File: src/rtl/reg_file_mp_pkg.sv
// Shared definitions for the multi-port register file: clear-FSM state
// type and default/limit values for the parameters.
// Build option: define REG_FILE_MP_BYPASS_EN for write-to-read forwarding.
package reg_file_mp_pkg;

  // Clear sweep sequencer states; IDLE is the reset state
  typedef enum logic {
    IDLE  = 1'b0,
    SWEEP = 1'b1
  } clr_state_t;

  // Default geometry of the register file
  localparam int DATA_W_DEFAULT = 8;
  localparam int ADDR_W_DEFAULT = 3;
  localparam int NUM_RD_DEFAULT = 2;

  // Largest number of read ports the file is meant to be built with
  localparam int NUM_RD_MAX = 4;

  // True when a read-port count lies inside the supported range
  function automatic bit num_rd_legal(input int n);
    return (n >= 1) && (n <= NUM_RD_MAX);
  endfunction

endpackage

File: src/rtl/reg_file_mp_clr_seq.sv
// Clear sweep sequencer for reg_file_mp: a two-state FSM plus the sweep
// pointer. While sweeping, one register per cycle is zeroed at address ptr;
// the sweep ends on the edge that zeroes the last register.
module reg_file_mp_clr_seq
  import reg_file_mp_pkg::*;
#(
  parameter int ADDR_W = ADDR_W_DEFAULT
) (
  input  logic              CLK,
  input  logic              RESET,
  input  logic              clear,
  output logic              busy,
  output logic              sweep_en,
  output logic [ADDR_W-1:0] ptr
);

  // The last address equals all ones, so the pointer wraps naturally
  localparam logic [ADDR_W-1:0] LAST_ADDR = '1;

  clr_state_t        state;
  clr_state_t        state_next;
  logic [ADDR_W-1:0] ptr_next;

  // State and pointer registers; reset aborts any sweep in progress
  always_ff @(posedge CLK or posedge RESET) begin
    if (RESET) begin
      state <= IDLE;
      ptr   <= '0;
    end else begin
      state <= state_next;
      ptr   <= ptr_next;
    end
  end

  // Next-state logic: CLEAR only matters in IDLE, so a sweep can be neither
  // restarted nor stretched once it is running
  always_comb begin
    state_next = state;
    ptr_next   = ptr;
    case (state)
      IDLE: begin
        if (clear) begin
          state_next = SWEEP;
          ptr_next   = '0;
        end
      end
      SWEEP: begin
        ptr_next = ptr + 1'b1;
        if (ptr == LAST_ADDR) begin
          state_next = IDLE;
        end
      end
      default: begin
        state_next = IDLE;
        ptr_next   = '0;
      end
    endcase
  end

  // Both flags come straight from the state register, never from inputs
  assign busy     = (state == SWEEP);
  assign sweep_en = (state == SWEEP);

endmodule

File: src/rtl/reg_file_mp.sv
// Multi-port register file: one synchronous write port, NUM_RD independent
// combinational read ports, and a sequential clear sweep that zeroes one
// register per cycle. Writes arriving during a sweep are rejected and
// flagged on WR_DROP one cycle later.
// Build option: define REG_FILE_MP_BYPASS_EN to forward a write that will be
// accepted at the next edge onto any read port addressing the same register.
// NUM_RD is intended to stay within 1..NUM_RD_MAX (see reg_file_mp_pkg).
module reg_file_mp
  import reg_file_mp_pkg::*;
#(
  parameter int DATA_W = DATA_W_DEFAULT,
  parameter int ADDR_W = ADDR_W_DEFAULT,
  parameter int NUM_RD = NUM_RD_DEFAULT
) (
  input  logic                     CLK,
  input  logic                     RESET,
  input  logic [DATA_W-1:0]        IN,
  input  logic [ADDR_W-1:0]        INADDRESS,
  input  logic                     WRITE,
  input  logic                     CLEAR,
  input  logic [NUM_RD*ADDR_W-1:0] OUTADDRESS,
  output logic [NUM_RD*DATA_W-1:0] OUT,
  output logic                     BUSY,
  output logic                     WR_DROP
);

  localparam int DEPTH = 2 ** ADDR_W;

  logic [DATA_W-1:0] regs [DEPTH];
  logic              sweep_en;
  logic [ADDR_W-1:0] ptr;
  logic              write_ok;

  // A write is only honoured while no sweep is running
  assign write_ok = WRITE && !BUSY;

  reg_file_mp_clr_seq #(
    .ADDR_W (ADDR_W)
  ) u_clr_seq (
    .CLK      (CLK),
    .RESET    (RESET),
    .clear    (CLEAR),
    .busy     (BUSY),
    .sweep_en (sweep_en),
    .ptr      (ptr)
  );

  // Storage: sweep zeroing takes priority; a simultaneous WRITE+CLEAR in
  // IDLE still lands because the sweep only begins on the following edge
  always_ff @(posedge CLK or posedge RESET) begin
    if (RESET) begin
      for (int i = 0; i < DEPTH; i++) begin
        regs[i] <= '0;
      end
    end else if (sweep_en) begin
      regs[ptr] <= '0;
    end else if (write_ok) begin
      regs[INADDRESS] <= IN;
    end
  end

  // Rejected-write flag, high for the single cycle after the dropped write
  always_ff @(posedge CLK or posedge RESET) begin
    if (RESET) begin
      WR_DROP <= 1'b0;
    end else begin
      WR_DROP <= WRITE && BUSY;
    end
  end

  // Read ports are independent muxes over the storage array
  for (genvar k = 0; k < NUM_RD; k++) begin : g_rd
    logic [ADDR_W-1:0] rd_addr;
    assign rd_addr = OUTADDRESS[k*ADDR_W +: ADDR_W];
`ifdef REG_FILE_MP_BYPASS_EN
    assign OUT[k*DATA_W +: DATA_W] =
      (write_ok && !RESET && (rd_addr == INADDRESS)) ? IN : regs[rd_addr];
`else
    assign OUT[k*DATA_W +: DATA_W] = regs[rd_addr];
`endif
  end

endmodule
File: config.mk
export PLATFORM = asap7
export DESIGN_NAME = reg_file_mp
export DESIGN_NICKNAME = d
export VERILOG_FILES = /design/src/rtl/reg_file_mp_pkg.sv /design/src/rtl/reg_file_mp_clr_seq.sv /design/src/rtl/reg_file_mp.sv
export SDC_FILE = /design/constraint.sdc
export NUM_CORES = 1
export LEC_CHECK = 0
export BUFFER_PORTS_ARGS = -buffer_cell BUFx2_ASAP7_75t_R
export CAP_MARGIN = 40
export CORE_MARGIN = 2
export CORE_UTILIZATION = 45
export CORNER = BC
export CTS_CLUSTER_SIZE = 30
export DETAILED_ROUTE_END_ITERATION = 12
export GPL_ROUTABILITY_DRIVEN = 0
export PLACE_DENSITY = 0.73
export SYNTH_ARGS = -nofsm -noshare
export SYNTH_HDL_FRONTEND = slang
export SYNTH_SLANG_ARGS = --single-unit
export TNS_END_PERCENT = 10
File: constraint.sdc
# times in ps, capacitances in fF
create_clock -name CLK -period 330 [get_ports CLK]
set_clock_uncertainty 20 [all_clocks]
set_input_delay 16.5 -clock CLK [delete_from_list [all_inputs] [get_ports CLK]]
set_output_delay 16.5 -clock CLK [all_outputs]
set_load 2 [all_outputs]
File: asap7_excerpts/config.mk
# Some lines of asap7/config.mk
# The design's config.mk overrides what is set with ?=.
export DONT_USE_CELLS          = *x1p*_ASAP7* *xp*_ASAP7*
export DONT_USE_CELLS          += SDF* ICG*
export IO_PLACER_H             ?= M4
export IO_PLACER_V             ?= M5
export MIN_ROUTING_LAYER       ?= M2
export MIN_CLK_ROUTING_LAYER   ?= M4
export MAX_ROUTING_LAYER       ?= M7
File: asap7_excerpts/tech.lef
# Some lines of asap7/lef/asap7_tech_1x_201209.lef
LAYER M2
  TYPE ROUTING ;
  DIRECTION HORIZONTAL ;
  WIDTH 0.018 ;
  PITCH 0.045 0.036 ;
END M2
LAYER M3
  TYPE ROUTING ;
  DIRECTION VERTICAL ;
  PITCH 0.036 ;
  WIDTH 0.018 ;
END M3
LAYER M4
  TYPE ROUTING ;
  DIRECTION HORIZONTAL ;
  PITCH 0.048 ;
  WIDTH 0.024 ;
END M4
LAYER M5
  TYPE ROUTING ;
  DIRECTION VERTICAL ;
  PITCH 0.048 ;
  WIDTH 0.024 ;
END M5
LAYER M6
  TYPE ROUTING ;
  DIRECTION HORIZONTAL ;
  PITCH 0.064 ;
  WIDTH 0.032 ;
END M6
LAYER M7
  TYPE ROUTING ;
  DIRECTION VERTICAL ;
  PITCH 0.064 ;
  WIDTH 0.032 ;
  TYPE ROUTING ;
  DIRECTION VERTICAL ;
END M7
# Some lines of asap7/lef/asap7sc7p5t_28_R_1x_220121a.lef
SITE asap7sc7p5t
  CLASS CORE ;
  SIZE 0.054 BY 0.270 ;
END asap7sc7p5t
File: asap7_excerpts/setRC.tcl
# Some lines of asap7/setRC.tcl
# kohm/um and fF/um, for estimates until the routed wires are extracted.
set_layer_rc -layer M2 -resistance 4.62311E-02 -capacitance 1.84542E-01
set_layer_rc -layer M3 -resistance 3.63251E-02 -capacitance 1.53955E-01
set_layer_rc -layer M4 -resistance 2.03083E-02 -capacitance 1.89434E-01
set_layer_rc -layer M5 -resistance 1.93005E-02 -capacitance 1.71593E-01
set_layer_rc -layer M6 -resistance 1.18619E-02 -capacitance 1.76146E-01
set_layer_rc -layer M7 -resistance 1.25311E-02 -capacitance 1.47030E-01
set_wire_rc -signal -resistance 3.23151E-02 -capacitance 1.73323E-01
set_wire_rc -clock -resistance 5.13971E-02 -capacitance 1.44549E-01
File: asap7_excerpts/cells.lib
/* Excerpt of the cell library that the flow read, with its values unchanged. Cells: for some kinds
   of gate, the type with the most instances after synthesis of the first run. Some cells of the
   worst setup path after synthesis of the first run are included. Some of that path's arcs have
   their delay table, with only the index points near the path's slews and loads. Of an arc's
   conditions, only those that set its delay on the path are kept. Further tables are examples, with
   their first few index points only. All files have the units and conditions of the first.
   Everything else is left out. */
/* asap7/lib/NLDM/asap7sc7p5t_INVBUF_RVT_FF_nldm_220122.lib.gz */
library (asap7sc7p5t_INVBUF_RVT_FF_nldm_211120) {
  delay_model : table_lookup;
  capacitive_load_unit (1,ff);
  leakage_power_unit : "1pW";
  time_unit : "1ps";
  voltage_unit : "1V";
  nom_temperature : 0;
  nom_voltage : 0.77;
  operating_conditions (PVT_0P77V_0C) {
    process : 1;
    temperature : 0;
    voltage : 0.77;
  }
  lu_table_template (delay_template_7x7_x1) {
    variable_1 : input_net_transition;
    variable_2 : total_output_net_capacitance;
  }
  cell (BUFx12f_ASAP7_75t_R) {
    area : 0.26244;
    pin (Y) {
      direction : output;
      function : "A";
      max_capacitance : 368.64;
      timing () {
        related_pin : "A";
        timing_sense : positive_unate;
        timing_type : combinational;
        cell_fall (delay_template_7x7_x1) {
          index_1 ("10, 20");
          index_2 ("5.76, 11.52");
          values ( \
            "13.8548, 15.603", \
            "16.8647, 18.6264" \
          );
        }
      }
    }
    pin (A) {
      direction : input;
      capacitance : 2.60175;
    }
  }
  cell (BUFx6f_ASAP7_75t_R) {
    area : 0.1458;
    pin (Y) {
      direction : output;
      function : "A";
      max_capacitance : 184.32;
      timing () {
        related_pin : "A";
        timing_sense : positive_unate;
        timing_type : combinational;
        cell_fall (delay_template_7x7_x1) {
          index_1 ("5, 10, 20");
          index_2 ("5.76, 11.52, 23.04");
          values ( \
            "13.293, 16.0337, 20.8956", \
            "14.9841, 17.745, 22.5971", \
            "18.0847, 20.795, 25.6444" \
          );
        }
      }
    }
    pin (A) {
      direction : input;
      capacitance : 1.33316;
    }
  }
}
/* asap7/lib/NLDM/asap7sc7p5t_OA_RVT_FF_nldm_211120.lib.gz */
library (asap7sc7p5t_OA_RVT_FF_nldm_211120) {
  lu_table_template (delay_template_7x7_x1) {
    variable_1 : input_net_transition;
    variable_2 : total_output_net_capacitance;
  }
  cell (OA211x2_ASAP7_75t_R) {
    area : 0.11664;
    leakage_power () {
      value : 109.87;
    }
    pin (Y) {
      direction : output;
      function : "(A1 * B * C) + (A2 * B * C)";
      max_capacitance : 92.16;
    }
    pin (A1) {
      direction : input;
      capacitance : 0.541166;
    }
    pin (A2) {
      direction : input;
      capacitance : 0.570419;
    }
    pin (B) {
      direction : input;
      capacitance : 0.437017;
    }
    pin (C) {
      direction : input;
      capacitance : 0.447261;
    }
  }
  cell (OA21x2_ASAP7_75t_R) {
    area : 0.10206;
    pin (Y) {
      direction : output;
      function : "(A1 * B) + (A2 * B)";
      max_capacitance : 92.16;
      timing () {
        related_pin : "B";
        timing_sense : positive_unate;
        timing_type : combinational;
        when : "(A1 * !A2)";
        cell_rise (delay_template_7x7_x1) {
          index_1 ("10, 20");
          index_2 ("1.44, 2.88");
          values ( \
            "17.1387, 19.688", \
            "18.9316, 21.4773" \
          );
        }
      }
    }
    pin (A1) {
      direction : input;
      capacitance : 0.618357;
    }
    pin (A2) {
      direction : input;
      capacitance : 0.64849;
    }
    pin (B) {
      direction : input;
      capacitance : 0.636321;
    }
  }
  cell (OAI21x1_ASAP7_75t_R) {
    area : 0.11664;
    pin (Y) {
      direction : output;
      function : "(!A1 * !A2) + (!B)";
      max_capacitance : 46.08;
      timing () {
        related_pin : "B";
        timing_sense : negative_unate;
        timing_type : combinational;
        when : "(!A1 * A2)";
        cell_rise (delay_template_7x7_x1) {
          index_1 ("5, 10, 20");
          index_2 ("0.72, 1.44");
          values ( \
            "4.5153, 5.54415", \
            "5.77036, 7.0775", \
            "7.50921, 9.28714" \
          );
        }
      }
    }
    pin (A1) {
      direction : input;
      capacitance : 1.23921;
    }
    pin (A2) {
      direction : input;
      capacitance : 1.07892;
    }
    pin (B) {
      direction : input;
      capacitance : 1.37889;
    }
  }
}
/* asap7/lib/NLDM/asap7sc7p5t_SIMPLE_RVT_FF_nldm_211120.lib.gz */
library (asap7sc7p5t_SIMPLE_RVT_FF_nldm_250407) {
  lu_table_template (delay_template_7x7) {
    variable_1 : input_net_transition;
    variable_2 : total_output_net_capacitance;
  }
  cell (NAND2x1_ASAP7_75t_R) {
    area : 0.08748;
    cell_leakage_power : 73.0228;
    leakage_power () {
      value : 73.0228;
    }
    pin (Y) {
      direction : output;
      function : "(!A) + (!B)";
      max_capacitance : 46.08;
    }
    pin (A) {
      direction : input;
      capacitance : 1.07898;
    }
    pin (B) {
      direction : input;
      capacitance : 1.08055;
    }
  }
  cell (NAND2x2_ASAP7_75t_R) {
    area : 0.1458;
    pin (Y) {
      direction : output;
      function : "(!A) + (!B)";
      max_capacitance : 92.16;
      timing () {
        related_pin : "A";
        timing_sense : negative_unate;
        timing_type : combinational;
        cell_fall (delay_template_7x7) {
          index_1 ("5, 10, 20");
          index_2 ("1.44, 2.88");
          values ( \
            "5.64315, 7.15703", \
            "6.47203, 8.15721", \
            "7.55502, 9.50071" \
          );
        }
      }
    }
    pin (A) {
      direction : input;
      capacitance : 2.09909;
    }
    pin (B) {
      direction : input;
      capacitance : 2.22176;
    }
  }
  cell (OR4x1_ASAP7_75t_R) {
    area : 0.10206;
    pin (Y) {
      direction : output;
      function : "(A) + (B) + (C) + (D)";
      max_capacitance : 46.08;
      timing () {
        related_pin : "D";
        timing_sense : positive_unate;
        timing_type : combinational;
        cell_fall (delay_template_7x7) {
          index_1 ("5, 10, 20");
          index_2 ("0.72, 1.44");
          values ( \
            "25.4774, 28.3551", \
            "26.2724, 29.148", \
            "27.7786, 30.6621" \
          );
        }
      }
    }
    pin (A) {
      direction : input;
      capacitance : 0.65693;
    }
    pin (B) {
      direction : input;
      capacitance : 0.613645;
    }
    pin (C) {
      direction : input;
      capacitance : 0.612334;
    }
    pin (D) {
      direction : input;
      capacitance : 0.630443;
    }
  }
}
/* asap7/lib/NLDM/asap7sc7p5t_SEQ_RVT_FF_nldm_220123.lib */
library (asap7sc7p5t_SEQ_RVT_FF_nldm_220123) {
  lu_table_template (delay_template_7x7) {
    variable_1 : input_net_transition;
    variable_2 : total_output_net_capacitance;
  }
  power_lut_template (passive_power_template_7x1) {
    variable_1 : input_transition_time;
  }
  cell (DFFASRHQNx1_ASAP7_75t_R) {
    area : 0.37908;
    leakage_power () {
      value : 190.671;
    }
    pin (QN) {
      direction : output;
      function : "IQN";
      max_capacitance : 46.08;
      timing () {
        related_pin : "CLK";
        timing_sense : non_unate;
        timing_type : rising_edge;
        cell_rise (delay_template_7x7) {
          index_1 ("5, 10");
          index_2 ("1.44, 2.88");
          values ( \
            "40.4758, 46.3054", \
            "42.001, 47.8334" \
          );
        }
      }
    }
    pin (CLK) {
      direction : input;
      capacitance : 0.503152;
      internal_power () {
        when : "(!D * !RESETN * !SETN * !QN)";
        rise_power (passive_power_template_7x1) {
          index_1 ("5, 10, 20");
          values ( \
            "0.3345, 0.32966, 0.324972" \
          );
        }
      }
    }
    pin (D) {
      direction : input;
      capacitance : 0.623429;
    }
    pin (RESETN) {
      direction : input;
      capacitance : 0.802909;
    }
    pin (SETN) {
      direction : input;
      capacitance : 1.16446;
    }
    ff (IQN,IQNN) {
      clear : "!SETN";
      clocked_on : "CLK";
      next_state : "!D";
      preset : "!RESETN";
    }
  }
}
Cells and area after synthesis of the first run, for the excerpt's cell types:

Instances and area
* DFFASRHQNx1: number 69, total area 26.157 um^2
* NAND2x1: number 65, total area 5.686 um^2
* OA211x2: number 64, total area 7.465 um^2
* OAI21x1: number 48, total area 5.599 um^2
* OA21x2: number 48, total area 4.899 um^2
* OR4x1: number 22, total area 2.245 um^2
* BUFx6f: number 8, total area 1.166 um^2
* BUFx12f: number 1, total area 0.262 um^2
* NAND2x2: number 1, total area 0.146 um^2
* types not in the excerpt (16): number 153, total area 10.804 um^2
* total: number 479, total area 64.429 um^2

Cell delays on the worst setup path before layout of the first run:

No wires, ideal clock.

* kind: register to register
* clock arrival at the launching flip-flop: 0.0 ps

Arc by arc
* DFFASRHQNx1: timing arc CLK->QN, edges rise->rise, input slew 0.0 ps, output load 2.65 fF, cell delay 43.9 ps
* BUFx6f: timing arc A->Y, edges rise->rise, input slew 26.0 ps, output load 8.77 fF, cell delay 19.6 ps
* NAND2x2: timing arc A->Y, edges rise->fall, input slew 12.6 ps, output load 2.55 fF, cell delay 8.1 ps
* OR4x1: timing arc D->Y, edges fall->fall, input slew 9.5 ps, output load 1.33 fF, cell delay 28.6 ps
* BUFx6f: timing arc A->Y, edges fall->fall, input slew 13.1 ps, output load 10.87 fF, cell delay 18.4 ps
* BUFx12f: timing arc A->Y, edges fall->fall, input slew 12.7 ps, output load 7.95 fF, cell delay 15.3 ps
* OAI21x1: timing arc B->Y, edges fall->rise, input slew 7.7 ps, output load 0.64 fF, cell delay 5.0 ps
* OA21x2: timing arc B->Y, edges rise->rise, input slew 14.9 ps, output load 0.62 fF, cell delay 16.6 ps

* arrival time: 155.6 ps
* required time: 295.4 ps
* setup slack: 139.8 ps

==> results_dict.tcl, run 1 <==
set metrics [dict create \
    ir_drop_mv 5.87 \
    crit_fanout 16 \
    die_x_microns 16.0 \
    ys_seq_elements 69 \
    cp.required_ps 344 \
    cts_tree "done" \
    seq_area_sq_um 26.2 \
    setup_violations 0 \
    p_total_mw 1.42 \
    synth_xor_area_share_pct 0.498 \
    drtIter0Drc 193 \
    die-height_microns 16.0 \
    synth.distinct_cells 25 \
    drc 0 \
    track_usage_pct 7.39 \
    synth_area_leaders "DFFASRHQNx1 41%, OA211x2 12%, NAND2x1 8.8%" \
    overflow 0 \
    final_area_sq_um 75.0 \
    synthCells 479 \
    cts_sinks 69 \
    h-tree-depth 3 \
    top_layer "M5" \
    wirelength_mm 1.57 \
    fmax_mhz 3820 \
    antenna_cells 0 \
    reg2reg_from "u_clr_seq.busy$_DFF_PP0_" \
    slew_viol_final 0 \
    maxCapViolCount 0 \
    num_vias 5176 \
    hold_path.class "input port to asynchronous set/reset pin" \
    synthAdderAreaFrac_pct 0 \
    synth_compound_area_share_pct 30.6 \
    wl_m2_microns 568 \
    syn2layout_area_growth_pct 16.4 \
    post-place-ws_ps 85.0 \
    synth.yosys.seq_area_share_pct 40.6 \
    synth.top_cell.area_share_pct 40.6 \
    dieArea_sq_um 255 \
    fin_setup_tns_ps 0 \
    route.m3.wl_microns 785 \
    dp_hpwl_mm 1.12 \
    core_sq_um 138 \
    wl_m4_microns 180 \
    status "finished clean" \
    ios 39 \
    cts-root-buf "BUFx4" \
    p_per_area_mw_per_mm2 18900 \
    crit_arrival_ps 275 \
    fill_cells 745 \
    cts.reportedPaths.clkPinSlew_ps 16 \
    cts-buffers-inserted 9 \
    rsz0062_at_grt "no" \
    synth_comb_area_leader "compound AO/OA/AOI/OAI gates" \
    yosysTopAreaCell "DFFASRHQNx1" \
    period_share_pct 79.3 \
    crit_path_start_kind "flip-flop" \
    yosysWarningCount 1 \
    timing.final.ws_setup_ps 68.4 \
    rows 43 \
    worstSetupPathType "flip-flop to flip-flop" \
    wl_per_cell_microns 2.23 \
    start_util_pct 46.7 \
    grt_max_degree 47 \
    p_leak_nw 40.7 \
    avgSynthCellArea_sq_um 0.135 \
    synth_most_common_cell "DFFASRHQNx1" \
    min_period_ps 262 \
    async_reset_ff_share_pct 100 \
    final_cell_count_no_fill 704 \
    clock_latency_ps 47 \
    worst_pin_slew_ps 135 \
    clock_path_buffers 2 \
    first_pass_iters 4 \
    multiInputGateArea_sq_um 31.9 \
    slew_headroom_pct 57.9 \
    critPathCaptureType "flip-flop" \
    first_global_vias 4586 \
    dpl-instance-area_sq_um 69.6 \
    antenna_left 0 \
    dp_cells 639 \
    synth.cell_area_sq_um 64.4 \
    portBuffers 38 \
    via_per_inst 7.35 \
    netlist_top_cells_count "69 x DFFASRHQNx1, 65 x NAND2x1, 64 x OA211x2, 59 x INVx1" \
    critPathLaunch "u_clr_seq.busy$_DFF_PP0_" \
    ys.flop_type "DFFASRHQNx1" \
    finalHoldViolations 0 \
    yosys.area_share.simple_pct 18.4 \
    grt_pass1_wl_mm 2.44 \
    final_net_count 634 \
    drive_above_1_share_pct 37.4 \
]
## state kept, by name (all words and copies together), names as in the netlist
| register | count |
|---|---|
| WR_DROP | 1 |
| u_clr_seq.busy | 1 |
| regs | 64 |
| u_clr_seq.ptr | 3 |
## routing by layer
| metal | vias up | track usage (%) |
|---|---|---|
| M7 | - | 0 |
| M6 | 0 | 0 |
| M5 | 0 | 2.16 |
| M4 | 31 | 2.10 |
| M3 | 371 | 15.1 |
| M2 | 2906 | 16.6 |
| M1 | 1868 | - |
## layout make-up
| class | count | area share, % |
|---|---|---|
| multi-input cells | 312 | 42.6 |
| flip-flops and latches | 69 | 34.9 |
| repair buffers | 91 | 9.16 |
| tie cells | 69 | 4.02 |
| inverters | 61 | 3.62 |
| well taps | 86 | 3.34 |
| clock buffers | 16 | 2.39 |
## layout by cell type, fill, tap and decap left out, types with 19 or more instances in the layout
cell,synthesis,routed
AND3x1,23,23
AO21x1,19,19
BUFx2,14,91
DFFASRHQNx1,69,69
INVx1,59,58
NAND2x1,65,65
OA211x2,64,64
OA21x2,48,48
OAI21x1,48,48
OR4x1,22,22
TIEHIx1,1,69
## timing repair
| item | in CTS | in global routing |
|---|---|---|
| endpoints found under the hold margin | 98 | 1 |
| setup endpoints to repair | 0 | 0 |
| gates resized for setup | 0 | 0 |
| setup buffers | 0 | 0 |
| hold buffers | 48 | 1 |
## where the power goes
part / internal [mW] / switching [mW] / total, mW
Combinational: 0.321 / 0.283 / 0.604
Sequential: 0.428 / 0.150 / 0.578
Clock: 0.128 / 0.109 / 0.236
## worst max-delay path: stages (launching register included)
cell	delay (ps)
DFFASRHQNx1	73
INVx2	28
OR5x1	77
OAI21x1	14
OA21x2	18
BUFx2	13
## final timing paths
| check | slack, ps | cells after the start | end |
|---|---|---|---|
| setup / recovery | 68 | 5 | regs[60]$_DFFE_PP0P_ |
| hold / removal | 1 | 6 | regs[6]$_DFFE_PP0P_ |
| setup reg to reg | 68 | 5 | regs[60]$_DFFE_PP0P_ |
| hold reg to reg | 30 | 2 | regs[59]$_DFFE_PP0P_ |
| max in group asynchronous | 244 | 6 | regs[9]$_DFFE_PP0P_ |
| min in group CLK | 7 | 4 | regs[47]$_DFFE_PP0P_ |
## logic make-up (layout without fill, tap and decap cells)
logic type	count (synthesis)	after routing
simple gates	130	130
xor+xnor	2	2
other cells	1	69
flops	69	69
buf+inv	97	168
compound gates	180	180
## stage by stage
stage / hold slack [ps] / utilization [%]
global route: 3.01 / 54.4
finish: 1.32 / 54.4
detailed placement: 12.8 / 50.5
floorplan: -2.02 / -
global placement: 12.4 / 50.5
CTS: 0.380 / 54.3
No activity file was read; power rests on OpenSTA's default activity.
==> run 2: changes to the inputs <==
==> constraint.sdc (replaced) <==
# times in ps, capacitances in fF
create_clock -name CLK -period 270 [get_ports CLK]
set_clock_uncertainty 20 [all_clocks]
set_input_delay 13.5 -clock CLK [delete_from_list [all_inputs] [get_ports CLK]]
set_output_delay 13.5 -clock CLK [all_outputs]
set_load 2 [all_outputs]
==> run 2 against run 1 <==
- register-to-register slack lost 17 ps
- core utilization rose by 0.37 points
- final cell count rose by 0.99%
- sequential share of layout area is 0.24 points lower
- largest cell class unchanged
- highest routed layer unchanged
- non-clock buffer count rose by 8
- setup slack worse by 19 ps
- wire length increased by 4.1%
- global-route usage up 0.30 points
- die area unchanged
- total power is 22% higher
==> results_dict.tcl, run 2 (synthesis gave the netlist of run 1 again) <==
set metrics [dict create \
    hold_start "INADDRESS[2]" \
    worst_pin_slew_ps 87.0 \
    grt_pass1_wl_mm 2.54 \
    crit_path_start_kind "flip-flop" \
    rsz0062_at_grt "no" \
    portBuffers 38 \
    fmax_mhz 4530 \
    finalHoldViolations 0 \
    via_per_inst 7.48 \
    grt_use_m4_pct 2.69 \
    num_vias 5315 \
    seq_area_sq_um 26.2 \
    cts_tree "done" \
    p_leak_nw 41.6 \
    clock_latency_ps 48 \
    final_area_sq_um 75.5 \
    gr-usage-m2_pct 18.0 \
    overflow 0 \
    layout.cells.most_common "BUFx2" \
    cts_sinks 69 \
    largest-register "regs" \
    ios 39 \
    track_usage_pct 7.69 \
    final_net_count 642 \
    critPathCaptureType "output port" \
    period_share_pct 81.7 \
    worstRegToRegCells 6 \
    antenna_cells 0 \
    dieArea_sq_um 255 \
    hold_path.class "input port to flip-flop" \
    status "finished clean" \
    rows 43 \
    start_util_pct 46.7 \
    cts-root-buf "BUFx4" \
    holdBufCountCts 47 \
    reg.largest.list "regs x64, u_clr_seq.ptr x3" \
    dpl-instance-area_sq_um 70.5 \
    drive_above_1_share_pct 38.1 \
    antenna_left 0 \
    drc 0 \
    core_sq_um 138 \
    worstHoldPathCells 5 \
    syn2layout_area_growth_pct 17.2 \
    cts.reportedPaths.clkPinSlew_ps 18 \
    drtIter0Drc 197 \
    fin_setup_tns_ps 0 \
    min_period_ps 221 \
    crit_fanout 3 \
    crit_arrival_ps 187 \
    fill_cells 727 \
    largest_reg_flops 64 \
    h-tree-depth 3 \
    wirelength_mm 1.64 \
    ir_drop_mv 7.78 \
    reg2reg_to "regs[16]$_DFFE_PP0P_" \
    cts-buffers-inserted 9 \
    cp_top_family "flip-flops" \
    multiInputGateArea_sq_um 31.9 \
    setup_violations 0 \
    crit_buf_inv 1 \
    cts_setup_buffers 0 \
    grt_busiest_layer "M2" \
    worstSetupPathType "flip-flop to output port" \
    cp.required_ps 237 \
    first_pass_iters 3 \
    slew_headroom_pct 72.8 \
    crit_chain "NAND2x1, OA211x2, OR4x1, BUFx2" \
    clock_path_buffers 2 \
    use_m3_pct 15.3 \
    die-height_microns 16.0 \
    grt_max_degree 27 \
    rrSetupSlack_ps 51 \
    critPathMaxStageDelay_ps 54 \
    slew_viol_final 0 \
    timing.final.ws_setup_ps 49.4 \
    dp_hpwl_mm 1.18 \
    reg2reg_from "u_clr_seq.busy$_DFF_PP0_" \
    cts_resized 0 \
    maxCapViolCount 0 \
    first_global_vias 4680 \
    wl_per_cell_microns 2.30 \
    post-place-ws_ps 69.7 \
    die_x_microns 16.0 \
    slowest_stage "DFFASRHQNx1" \
    holdPathEnd "regs[36]$_DFFE_PP0P_" \
    p_per_area_mw_per_mm2 23000 \
    mostFrequentLayoutCells "86 x BUFx2, 69 x DFFASRHQNx1, 69 x TIEHIx1" \
]
[run 2: changes by cell type in the layout (fill, tap and decap cells not counted), sizes merged]
cell  delta
INV      +3
BUF      +4
[run 2: worst max-delay path by stage]
stage / start / to / cells after the start
after floorplan: u_clr_seq.busy$_DFF_PP0_ / regs[32]$_DFFE_PP0P_ / 7
after global placement: u_clr_seq.busy$_DFF_PP0_ / regs[19]$_DFFE_PP0P_ / 5
after detailed placement: u_clr_seq.busy$_DFF_PP0_ / regs[23]$_DFFE_PP0P_ / 5
after CTS: regs[33]$_DFFE_PP0P_ / OUT[9] / 4
after global routing: regs[36]$_DFFE_PP0P_ / OUT[12] / 4
final: regs[33]$_DFFE_PP0P_ / OUT[9] / 4
[run 2: tightest hold or removal path, delay by kind of cell]
kind,cells,cell delay (ps)
buffers and inverters,2,35
and+or+nand+nor,1,13
AOI/OAI and AO/OA,2,20
[run 2: cell type report]
type	instances	area share (%)
Multi-Input combinational cell	312	42.3
Clock inverter	3	0.309
Tie cell	69	4.00
Tap cell	86	3.32
Clock buffer	12	1.85
Timing Repair Buffer	99	9.98
Inverter	61	3.59
Sequential cell	69	34.6
[run 2: per-stage QoR]
stage,util [%],total power [mW],instances,hold slack (ps)
2_1_floorplan,-,1.32,547,-5.02
3_3_place_gp,51.1,1.41,649,9.42
3_5_place_dp,51.1,1.43,649,9.88
4_1_cts,54.7,1.73,711,0.519
5_1_grt,54.7,1.79,711,0.136
6_report,54.7,1.74,711,1.90
[run 2: layer usage]
metal  share of wire [%]  up-vias  wire [microns]
M5                   1.2        0              20
M7                     0        -               0
M6                     0        0               0
M2                    37     2996             601
M1                     -     1883               -
M4                    13       19             216
M3                    49      417             799
[run 2: where the power goes]
part / internal, mW / switching [mW]
sequential: 0.523 / 0.181
clock: 0.131 / 0.141
combinational: 0.397 / 0.363
==> run 3: changes to the inputs <==
--- a/config.mk
+++ b/config.mk
@@ -13,7 +13,7 @@
 export CTS_CLUSTER_SIZE = 30
 export DETAILED_ROUTE_END_ITERATION = 12
 export GPL_ROUTABILITY_DRIVEN = 0
-export PLACE_DENSITY = 0.73
+export PLACE_DENSITY = 0.75
 export SYNTH_ARGS = -nofsm -noshare
 export SYNTH_HDL_FRONTEND = slang
 export SYNTH_SLANG_ARGS = --single-unit
==> constraint.sdc (replaced) <==
# times in ps, capacitances in fF
create_clock -name CLK -period 198 [get_ports CLK]
set_clock_uncertainty 20 [all_clocks]
set_input_delay 9.9 -clock CLK [delete_from_list [all_inputs] [get_ports CLK]]
set_output_delay 9.9 -clock CLK [all_outputs]
set_load 2 [all_outputs]
==> run 3 against run 2 <==
- the run now ends with negative setup slack unresolved
- clock-buffer cell count unchanged
- sequential share of layout area fell by 1.3 points
- global-route usage decreased by 0.25 points
- critical path type unchanged
==> results_dict.tcl, run 3 (synthesis gave the netlist of run 1 again) <==
set metrics [dict create \
    post-place-ws_ps 10.7 \
    violations "negative setup slack" \
    use_m3_pct 14.0 \
    ios 39 \
    crit_arrival_ps 179 \
    wl_per_cell_microns 2.16 \
    h-tree-depth 3 \
    wirelength_mm 1.59 \
    ir_drop_mv 12.0 \
    syn2layout_area_growth_pct 21.8 \
    cts-buffers-inserted 9 \
    worstSetupPathType "flip-flop to output port" \
    cts-root-buf "BUFx4" \
    dieArea_sq_um 255 \
    p_leak_nw 45.8 \
    seq_area_sq_um 26.2 \
    fin_setup_tns_ps -138 \
    num_vias 5327 \
    slew_headroom_pct 75.2 \
    drive_above_1_share_pct 40.7 \
    largest_reg_flops 64 \
    cts.reportedPaths.clkPinSlew_ps 17 \
    grt_busiest_layer "M2" \
    dpl-instance-area_sq_um 71.5 \
    via_per_inst 7.25 \
    largest-register "regs" \
    reg2reg_to "regs[60]$_DFFE_PP0P_" \
    period_share_pct 106 \
    clock_latency_ps 48 \
    timing.final.ws_setup_ps -11.1 \
    first_pass_iters 4 \
    antenna_cells 0 \
    layout.cells.most_common "BUFx2" \
    overflow 0 \
    clock_path_buffers 2 \
    crit_fanout 3 \
    fmax_mhz 4780 \
    multiInputGateArea_sq_um 32.0 \
    core_sq_um 138 \
    grt_use_m4_pct 2.61 \
    worst_pin_slew_ps 79.4 \
    cts_sinks 69 \
    crit_path_start_kind "flip-flop" \
    fill_cells 757 \
    final_area_sq_um 78.5 \
    cts_tree "done" \
    dp_cells 656 \
    slew_viol_final 0 \
    first_global_vias 4642 \
    critPathCaptureType "output port" \
    p_per_area_mw_per_mm2 31700 \
    critPathCapture "OUT[5]" \
    antenna_left 0 \
    track_usage_pct 7.44 \
    portBuffers 38 \
    hold_start "IN[0]" \
    maxCapViolCount 0 \
    grt_max_degree 37 \
    gr-usage-m2_pct 18.1 \
    hold_path.class "input port to flip-flop" \
    setup_violations 16 \
    dp_hpwl_mm 1.13 \
    final_util_pct 56.9 \
    final_net_count 665 \
    die_x_microns 16.0 \
    rows 43 \
    grt_pass1_wl_mm 2.46 \
    rrSetupSlack_ps 2 \
    drtIter0Drc 126 \
    min_period_ps 209 \
    drc 0 \
    die-height_microns 16.0 \
    reg2reg_from "u_clr_seq.busy$_DFF_PP0_" \
    finalHoldViolations 0 \
    worstRegToRegCells 6 \
    reg.largest.list "regs x64, u_clr_seq.ptr x3" \
    cp.required_ps 168 \
    mostFrequentLayoutCells "71 x BUFx2, 69 x DFFASRHQNx1, 69 x TIEHIx1" \
    final_cell_count_no_fill 735 \
    rsz0062_at_grt "yes" \
    start_util_pct 46.7 \
    critPathLaunch "regs[21]$_DFFE_PP0P_" \
    status "complete, but fails checks" \
]
[run 3: report_power, final]
part           internal [mW]  total (mW)  switching, mW
logic                  0.615        1.13          0.517
registers              0.713       0.943          0.231
clock network          0.211       0.410          0.199
total                   1.54        2.49          0.946
[run 3: area by class of cell]
| class | count | area share (%) |
|---|---|---|
| clock buffer | 12 | 1.99 |
| clock inverter | 4 | 0.427 |
| inverter | 61 | 3.46 |
| multi-input combinational | 312 | 40.7 |
| sequential | 69 | 33.3 |
| tap | 86 | 3.20 |
| tie | 69 | 3.85 |
| timing repair buffer | 122 | 13.0 |
[run 3: per-stage QoR]
stage	hold slack, ps	power, mW
after floorplan	-8.62	1.80
after global placement	6.85	1.95
after detailed placement	6.45	1.97
after CTS	0.300	2.48
after global routing	0.938	2.57
final	1.77	2.49
[run 3: worst max-delay path, stage by stage (launching register included)]
cell and delay [ps]:
DFFASRHQNx1 53, NAND2x1 8, OA211x2 28, OR4x1 26, BUFx3 15
[run 3: routing by layer]
layer,routed length (microns),part of all wire [%]
M5,24,1.5
M7,2,0.13
M3,737,46
M6,0,0
M4,249,16
M2,573,36
[run 3: how the worst min path moves through the flow]
stage | end | slack [ps] | depth (start not counted)
floorplan | WR_DROP$_DFF_PP0_ | -9 | 1
global placement | u_clr_seq.busy$_DFF_PP0_ | 7 | 3
detailed placement | u_clr_seq.busy$_DFF_PP0_ | 6 | 3
CTS | regs[53]$_DFFE_PP0P_ | 0.3 | 5
global route | regs[54]$_DFFE_PP0P_ | 0.9 | 5
finish | regs[48]$_DFFE_PP0P_ | 2 | 5
[run 3: repair_timing]
item	in CTS	in global routing
pin swaps	15	14
endpoints found under the setup margin	16	20
resized for setup	16	2
setup buffers	13	1
hold buffers	48	1
endpoints found under the hold margin	138	3
